File: src/rtl/key_code_reader.sv
// Consumer end of the button-encoder link: synchronizes and debounces the key code and press flag,
// accepts one key per physical press, and packs accepted codes into a word for the game logic.
module key_code_reader #(
    parameter int unsigned WORD_LEN        = 4,
    parameter int unsigned DEBOUNCE_CYCLES = 4,
    parameter int unsigned CNT_W           = 8
) (
    input  logic                             clk,
    input  logic                             reset,
    input  logic                             s0,
    input  logic                             s1,
    input  logic                             press,
    output logic                             buf_clear,
    output logic                             key_valid,
    output logic [1:0]                       key_code,
    output logic                             key_dropped,
    output logic [2*WORD_LEN-1:0]            word,
    output logic [$clog2(WORD_LEN+1)-1:0]    word_count,
    output logic                             word_valid,
    input  logic                             word_ack
);

    localparam int unsigned WcW = $clog2(WORD_LEN + 1);
    localparam int unsigned WW  = 2 * WORD_LEN;

    typedef enum logic [1:0] {StIdle, StDebounce, StCapture, StRelease} state_e;

    state_e           state_q, state_d;
    logic [1:0]       cand_q, cand_d;
    logic [CNT_W-1:0] cnt_q, cnt_d;
    logic             press_meta_q, press_s;
    logic [1:0]       code_meta_q, code_s;
    logic             accept;

    always_ff @(posedge clk or posedge reset) begin
        if (reset) begin
            press_meta_q <= 1'b0;
            press_s      <= 1'b0;
            code_meta_q  <= 2'b00;
            code_s       <= 2'b00;
        end else begin
            press_meta_q <= press;
            press_s      <= press_meta_q;
            code_meta_q  <= {s1, s0};
            code_s       <= code_meta_q;
        end
    end

    always_comb begin
        state_d = state_q;
        cand_d  = cand_q;
        cnt_d   = cnt_q;
        unique case (state_q)
            StIdle: begin
                if (press_s) begin
                    cand_d  = code_s;
                    cnt_d   = '0;
                    state_d = StDebounce;
                end
            end
            StDebounce: begin
                // A code change restarts the stability window with the new candidate.
                if (!press_s) begin
                    state_d = StIdle;
                end else if (code_s != cand_q) begin
                    cand_d = code_s;
                    cnt_d  = '0;
                end else if (cnt_q == CNT_W'(DEBOUNCE_CYCLES - 1)) begin
                    state_d = StCapture;
                end else begin
                    cnt_d = cnt_q + 1'b1;
                end
            end
            StCapture: state_d = StRelease;
            StRelease: begin
                if (!press_s) state_d = StIdle;
            end
            default: state_d = StIdle;
        endcase
    end

    assign accept     = (state_q == StDebounce) && (state_d == StCapture);
    assign word_valid = (word_count == WcW'(WORD_LEN));

    always_ff @(posedge clk or posedge reset) begin
        if (reset) begin
            state_q     <= StIdle;
            cand_q      <= 2'b00;
            cnt_q       <= '0;
            buf_clear   <= 1'b0;
            key_valid   <= 1'b0;
            key_code    <= 2'b00;
            key_dropped <= 1'b0;
            word        <= '0;
            word_count  <= '0;
        end else begin
            state_q     <= state_d;
            cand_q      <= cand_d;
            cnt_q       <= cnt_d;
            buf_clear   <= (state_d == StRelease);
            key_valid   <= accept;
            key_dropped <= accept && !word_ack && word_valid;
            if (accept) key_code <= cand_q;
            // Acknowledge clears first, so a coincident key lands in an empty word.
            if (word_ack) begin
                word       <= accept ? WW'(cand_q) : '0;
                word_count <= accept ? WcW'(1) : '0;
            end else if (accept && !word_valid) begin
                word       <= {word[WW-3:0], cand_q};
                word_count <= word_count + 1'b1;
            end
        end
    end

endmodule

File: config.mk
export PLATFORM = ihp-sg13g2
export DESIGN_NAME = key_code_reader
export DESIGN_NICKNAME = d
export VERILOG_FILES = /design/src/rtl/key_code_reader.sv
export SDC_FILE = /design/constraint.sdc
export NUM_CORES = 1
export LEC_CHECK = 0
export BUFFER_PORTS_ARGS = -buffer_cell sg13g2_buf_4
export CAP_MARGIN = 20
export CORE_MARGIN = 20
export CORE_UTILIZATION = 56
export CTS_CLUSTER_SIZE = 4
export DETAILED_ROUTE_END_ITERATION = 10
export PLACE_DENSITY = 0.87
export REMOVE_ABC_BUFFERS = 1
export SYNTH_ARGS = -nofsm -noshare
export SYNTH_HDL_FRONTEND = slang
export SYNTH_SLANG_ARGS = --single-unit
File: constraint.sdc
create_clock -name clk -period 1.4 [get_ports clk]
set_clock_uncertainty 0.05 [all_clocks]
set_input_delay 0.28 -clock clk [delete_from_list [all_inputs] [get_ports clk]]
set_output_delay 0.28 -clock clk [all_outputs]
set_load 0.05 [all_outputs]
After elaboration in Yosys (flattened, before gate mapping)
Cells that the tools add are included.

Equal/unequal tests: 12. Mux-type cells: 21. Reduce and logical (&&, ||, !) cells: 11. Add/subtract/negate cells: 2.

Operator list (number): 8-bit two-way mux (6); 2-bit two-way mux (9); 8-bit case mux with 2 select lines (1); 8-bit by 1-bit adder with 8-bit output, second input constant (1); 2-bit equality test, second input constant (4); 8-bit by 2-bit equality test with 1-bit output, second input constant (1); 2-bit case mux with 4 select lines (1); 4-bit AND reduction (2); 3-bit two-way mux (2); 2-bit inequality test, second input constant (3); 1-bit logical AND (4); 2-bit case mux with 2 select lines (1); 2-bit nonzero test (2); 3-bit by 1-bit adder with 3-bit output, second input constant (1); 3-bit equality test, second input constant (1); 3-bit inequality test, second input constant (1); 2-bit by 1-bit equality test with 1-bit output, second input constant (1); 1-bit zero test (2); 2-bit zero test (1); 2-bit inequality test (1); 1-bit two-way mux (1).

Bits of input ports: 6. Word-level logic and storage cells: 59. Bits in registers: 34.

Depth between registers and ports, before layout
Gate-level depths: netlist of the first run.

Depth in word-level cells: 10. Mapped depth: 5. Depth with buffers taken out: 4.

Least setup slack after synthesis of the first run
No wires, ideal clock.

Path kind: register to register. Start: reg word_count[2]. End: reg word[5]. Arrival: 1.320 ns. Data required time: 1.228 ns. Cell stages (with the launch flop): 5. Clock period less this slack: 1.492 ns. Buffers on the path: 0. Path slack: -0.092 ns. Cell sequence: dfrbpq_1 inv_1 nor3_1 or4_1 mux2_1.

Cells in the longest elaborated chain, start to end: 4.

Ends and longest elaborated chain: from (decl) (line 18) `output logic [$clog2(WORD_LEN+1)-1:0] word_count,`; from (signal assigned) (line 107) `word_count <= accept ? WcW'(1) : '0;`; from (signal assigned) (line 110) `word_count <= word_count + 1'b1;`; 3-bit equality test (line 83) `assign word_valid = (word_count == WcW'(WORD_LEN));`; named net word_valid (line 19) `output logic word_valid,`; 1-bit zero test (line 108) `end else if (accept && !word_valid) begin`; 1-bit logical AND (line 108); 2-bit nonzero test (no line); to (signal assigned) (line 106) `word <= accept ? WW'(cand_q) : '0;`; to (signal assigned) (line 109) `word <= {word[WW-3:0], cand_q};`; to (decl) (line 17) `output logic [2*WORD_LEN-1:0] word,`.

The timed path passes the listed nets, and every way through them passes these cells. A chain may end at the register's enable or synchronous reset.

Worst setup path after layout of the first run
Start: reg cand_q[0]. End: reg cnt_q[4].

Cells in the longest elaborated chain, start to end: 4.

Ends and longest elaborated chain: from (decl) (line 29) `logic [1:0] cand_q, cand_d;`; from (signal assigned) (line 98) `cand_q <= cand_d;`; 2-bit inequality test (*) (line 65) `end else if (code_s != cand_q) begin`; 8-bit two-way mux (line 65); 8-bit two-way mux (line 63) `if (!press_s) begin`; 8-bit case mux with 2 select lines (line 53) `unique case (state_q)`; to (signal assigned) (line 99) `cnt_q <= cnt_d;`; to (decl) (line 30) `logic [CNT_W-1:0] cnt_q, cnt_d;`.

Mark *: on every way between the ends. The rest lies on a longest branch, timed or not. The select of a mux whose other input is x is not followed.

==> impl_metrics.env, run 1 <==
export IMPL_drt_iter0_drc=101
export IMPL_start_kind="register"
export IMPL_power_mw=1.891
export IMPL_hold_viol_final=0
export IMPL_synth_flop_cell="dfrbpq_1"
export IMPL_most_common_layout_cells="dfrbpq_1, buf_4, inv_1"
export IMPL_synth_area_top_cells="dfrbpq_1, mux2_1, or4_1, nor2b_1, a221oi_1"
export IMPL_gp_congestion=0.4975
export IMPL_r2r_start="cand_q[0]"
export IMPL_fin_crit_sh_pct=94.42
export IMPL_cts_max_level=3
export IMPL_die_y_um=110.9
export IMPL_drc=0
export IMPL_period_needed_ns=1.322
export IMPL_setup_viol=0
export IMPL_start_util_pct=58.62
export IMPL_first_pass_iters=4
export IMPL_synth_top_area_share_pct=59.19
export IMPL_clk_latency_ns=0.22
export IMPL_port_buffers=22
export IMPL_arrival_ns=1.35
export IMPL_hold_class="in2reg"
export IMPL_core_area_mm2=0.004801
export IMPL_numCtsBuffers=9
export IMPL_taps=0
export IMPL_layout_drive_gt1_share_pct=20.00
export IMPL_required_ns=1.43
export IMPL_holdPathStages=1
export IMPL_finalWorstSetupSlack_ns=0.07812
export IMPL_num_vias=1187
export IMPL_cts_resized=0
export IMPL_holdPathEnd="code_meta_q[0]"
export IMPL_fill_cells=214
export IMPL_grt_ovfl_total=0
export IMPL_placed_area_mm2=0.003195
export IMPL_cts_path_max_buffers=2
export IMPL_fin_nets=187
export IMPL_max_slew_margin_pct=90.94
export IMPL_finalInstanceArea_mm2=0.003380
export IMPL_globalRouteTotalUtil_pct=5.554
export IMPL_wl_per_cell_um=25.08
export IMPL_synth_avg_cell_area_um2=20.39
export IMPL_hold_buffers=0
export IMPL_syn_inst=138
export IMPL_end_kind="register"
export IMPL_layout_commonest_cell="dfrbpq_1"
export IMPL_cap_violations=0
export IMPL_final_seq_area_mm2=0.001666
export IMPL_rsz0062_at_grt="false"
export IMPL_timing_rr_end="cnt_q[4]"
export IMPL_yosysWarnings=1
export IMPL_outcome="completed"
export IMPL_num_rows=18
export IMPL_grt_pass1_vias=1171
export IMPL_diodes=0
export IMPL_drv_fanout=0
export IMPL_cts_tree="done"
export IMPL_clk_pin_slew_worst_paths_ns=0.04
export IMPL_clock_sinks=34
export IMPL_area_delta_synth_final_pct=20.12
export IMPL_tns_ns=0
export IMPL_ys_ff_latch=34
export IMPL_final_antenna_net_count=0
export IMPL_hold_ws_ns=0.09881
export IMPL_cts_root_buf="buf_4"
export IMPL_grt_antenna_before_repair=0
export IMPL_hpwl_um=3506
export IMPL_yosysSeqAreaShare_pct=59.19
export IMPL_synth_cell_types=30
export IMPL_grt_pass1_wl_um=7394
export IMPL_hp_start="s0"
export IMPL_r2r_cells=6
export IMPL_fmax_ghz=0.7565
export IMPL_r2r_slack_ns=0.08
export IMPL_grt_max_degree=9
export IMPL_crit_type="reg2reg"
export IMPL_slew_viol_final=0
export IMPL_die_x_um=110.9
export IMPL_finish_utilization_pct=70.41
export IMPL_multi_input_area_mm2=0.001043
export IMPL_p_per_area_mw_per_mm2=559.5
export IMPL_worst_path_max_fanout=7
export IMPL_dieArea_mm2=0.01230
export IMPL_final_cells=185
export IMPL_netlist_area_mm2=0.002814
export IMPL_dp_cells=167
export IMPL_via_per_inst=6.416
export IMPL_routed_wl_um=4639
export IMPL_max_vdd_ir_drop_mv=4.883
export IMPL_place_ws_ns=0.07162
export IMPL_yosysTopAreaCell="dfrbpq_1"
export IMPL_tightest_slew_ns=0.2272
export IMPL_ios=23
export IMPL_p_leak_nw=110.1
[per-layer routing]
layer	vias up	track usage, %	routed length, um
Metal5	-	0	0
Metal3	40	8.240	1928
Metal2	537	14.78	2524
Metal1	610	-	-
Metal4	0	0.07905	186
[worst max-delay path: stages, from the launching register on]
cell	delay, ns
dfrbpq_1	0.22
xnor2_1	0.16
nand4_1	0.19
buf_1	0.14
buf_1	0.14
or4_1	0.22
o21ai_1	0.05
[where the power goes]
| part | internal, mW | total, mW | switching [mW] |
|---|---|---|---|
| Clock | 0.248 | 0.474 | 0.226 |
| Combinational | 0.0342 | 0.0809 | 0.0467 |
| Sequential | 1.32 | 1.34 | 0.0120 |
| Total | 1.61 | 1.89 | 0.284 |
[sequential cells by signal, summed over array words and instances (netlist names), 2 cells and up]
name,count
key_code,2
cnt_q,8
word,8
cand_q,2
code_meta_q,2
code_s,2
word_count,3
state_q,2
[cells by family after synthesis]
logic type | count (synthesis) | synth area share [%]
buffers and inverters | 16 | 3.740
AO/OA/AOI/OAI | 18 | 7.220
multiplexers | 14 | 9.027
flip-flops | 34 | 59.19
AND/OR/NAND/NOR | 53 | 19.28
XOR/XNOR | 3 | 1.547
[worst max path at each step]
stage	startpoint	to	slack (ns)
5_1_grt	cand_q[0]	cnt_q[4]	0.002
2_1_floorplan	word_count[2]	word[5]	-0.09
3_3_place_gp	cand_q[0]	cnt_q[7]	0.13
6_report	cand_q[0]	cnt_q[4]	0.08
3_5_place_dp	cand_q[0]	cnt_q[4]	0.07
4_1_cts	cand_q[0]	cnt_q[4]	0.07
[area by class of cell]
| class | count | area share (%) |
|---|---|---|
| repair buffers | 37 | 13.26 |
| flip-flops and latches | 34 | 49.28 |
| clock buffers | 9 | 3.865 |
| inverters | 11 | 1.771 |
| clock inverters | 6 | 0.9662 |
| multi-input cells | 88 | 30.86 |
[synthesized netlist by cell type, types with 2 or more instances]
library cell and n:
dfrbpq_1 34, mux2_1 14, inv_1 11, nor2b_1 9
o21ai_1 7, or4_1 6, a221oi_1 5, nand2_1 5
nor3_1 5, nor2_1 4, a21o_1 3, buf_1 3
nand3_1 3, nand4_1 3, nor4_1 3, or2_1 3
xnor2_1 3, a21oi_1 2, and2_1 2, and4_1 2
nand2b_1 2
[repair_timing]
| item | in CTS | in global routing |
|---|---|---|
| endpoints found under the hold margin | 0 | 0 |
| setup endpoints to repair | 0 | 5 |
| setup buffers | 0 | 3 |
Power figures use the tool's default switching activity.
==> inputs of run 2 (changes only) <==
Settings changed: CORE_MARGIN 20 to not set.
==> run 2 against run 1 <==
Non-clock buffer count fell by 1. Sequential share of layout area rose by 0.35 points. Largest cell class unchanged. Clock power barely moved. Hold slack improved by 0.0025 ns. Routed wire length rose by 0.60%. Power fell by 0.19%.
==> impl_metrics.env, run 2 (same netlist as run 1, synthesis figures left out) <==
export IMPL_outcome="completed"
export IMPL_via_per_inst=6.478
export IMPL_cp_slowest_cell="or4_1"
export IMPL_p_int_mw=1.603
export IMPL_combPwrFrac_pct=4.0
export IMPL_first_pass_iters=4
export IMPL_routed_wl_um=4667
export IMPL_r2r_start="cnt_q[0]"
export IMPL_cts_path_max_buffers=2
export IMPL_core_area_mm2=0.004801
export IMPL_hold_class="in2reg"
export IMPL_drc=0
export IMPL_worst_path_max_fanout=8
export IMPL_fin_nets=186
export IMPL_cpLargestDelayFamily="simple AND/OR/NAND/NOR gates"
export IMPL_cp_cell_sequence="nand3b_1, or4_1, nor3_2, buf_2, mux2_1"
export IMPL_required_ns=1.45
export IMPL_holdPathEnd="press_meta_q"
export IMPL_layout_drive_gt1_share_pct=19.57
export IMPL_hold_viol_final=0
export IMPL_place_ws_ns=0.05578
export IMPL_cts_root_buf="buf_4"
export IMPL_finalInstanceArea_mm2=0.003357
export IMPL_arrival_ns=1.37
export IMPL_max_vdd_ir_drop_mv=4.873
export IMPL_ios=23
export IMPL_p_switching_mw=0.2845
export IMPL_taps=0
export IMPL_swShare_pct=15.07
export IMPL_final_antenna_net_count=0
export IMPL_clock_sinks=34
export IMPL_clk_latency_ns=0.21
export IMPL_cts_max_level=3
export IMPL_dp_cells=166
export IMPL_grt_antenna_before_repair=0
export IMPL_dieArea_mm2=0.01121
export IMPL_p_per_area_mw_per_mm2=562.4
export IMPL_area_delta_synth_final_pct=19.28
export IMPL_route_layer_metal2_wl_um=2542
export IMPL_worst_path_largest_cell_delay_ns=0.29
export IMPL_hp_start="press"
export IMPL_p_seq_share_pct=70.8
export IMPL_p_leak_nw=111.4
export IMPL_grt_ovfl_total=0
export IMPL_tns_ns=0
export IMPL_layout_commonest_cell="dfrbpq_1"
export IMPL_hold_buffers=0
export IMPL_top_regs="cnt_q: 8 flops, word: 8 flops, word_count: 3 flops"
export IMPL_grt_max_degree=9
export IMPL_clk_pin_slew_worst_paths_ns=0.04
export IMPL_diodes=0
export IMPL_finish_utilization_pct=69.92
export IMPL_fin_crit_sh_pct=94.33
export IMPL_most_common_layout_cells="dfrbpq_1, buf_4, inv_1"
export IMPL_dr_wl_metal4_um=193
export IMPL_port_buffers=22
export IMPL_critPathBufInv=1
export IMPL_crit_type="reg2reg"
export IMPL_r2r_cells=5
export IMPL_final_cells=184
export IMPL_start_kind="register"
export IMPL_grt_pass1_vias=1161
export IMPL_globalRouteTotalUtil_pct=6.492
export IMPL_cp_startpoint="cnt_q[0]"
export IMPL_cts_tree="done"
export IMPL_start_util_pct=58.62
export IMPL_num_vias=1192
export IMPL_dr_wl_metal3_um=1931
export IMPL_num_rows=18
export IMPL_grt_pass1_wl_um=7689
export IMPL_hold_ws_ns=0.1013
export IMPL_die_x_um=105.9
export IMPL_p_clk_share_pct=25.2
export IMPL_finalWorstSetupSlack_ns=0.07938
export IMPL_wl_per_cell_um=25.36
export IMPL_end_kind="register"
export IMPL_gp_congestion=0.4782
export IMPL_die_y_um=105.9
export IMPL_rsz0062_at_grt="false"
export IMPL_hpwl_um=3548
export IMPL_period_needed_ns=1.321
export IMPL_fmax_ghz=0.7572
export IMPL_drt_iter0_drc=106
export IMPL_timing_rr_end="word[2]"
export IMPL_numCtsBuffers=9
export IMPL_setup_viol=0
export IMPL_power_mw=1.888
export IMPL_drv_fanout=0
export IMPL_holdPathStages=1
export IMPL_tightest_slew_ns=0.2316
export IMPL_r2r_slack_ns=0.08
export IMPL_cap_violations=0
export IMPL_placed_area_mm2=0.003170
export IMPL_max_slew_margin_pct=90.76
export IMPL_slew_viol_final=0
export IMPL_fill_cells=221
## run 2: power by group through the flow
stage	registers [mW]	logic (mW)	clock network, mW
finish	1.34	0.0761	0.475
CTS	1.34	0.0715	0.488
global placement	1.35	0.0677	0
floorplan	1.35	0.0424	0
detailed placement	1.35	0.0712	0
global route	1.34	0.0831	0.537
## run 2: routing by layer
layer / track usage (%) / share of wire, % / vias to the layer above
Metal5: 0 / 0 / -
Metal1: - / - / 607
Metal2: 18.02 / 54 / 539
Metal4: 0 / 4.1 / 0
Metal3: 9.073 / 41 / 46
## run 2: worst max-delay path by stage
stage,end,slack (ns),cells past startpoint
final,word[2],0.08,5
after global routing,word[2],0.007,5
after CTS,cnt_q[7],0.05,6
after detailed placement,cnt_q[7],0.06,6
after global placement,cnt_q[7],0.12,6
after floorplan,word[5],-0.09,4
## run 2: area by class of cell
cell class	instances	area (um2)	area share, %
clock buffers	9	130.6	3.892
multi-input cells	88	1043	31.08
flip-flops and latches	34	1666	49.62
inverters	11	59.88	1.784
clock inverters	6	32.66	0.9730
repair buffers	36	424.6	12.65
## run 2: repair_timing
action / CTS / global route
gates resized for setup: 0 / 1
setup endpoints to repair: 0 / 8
setup buffers: 0 / 3
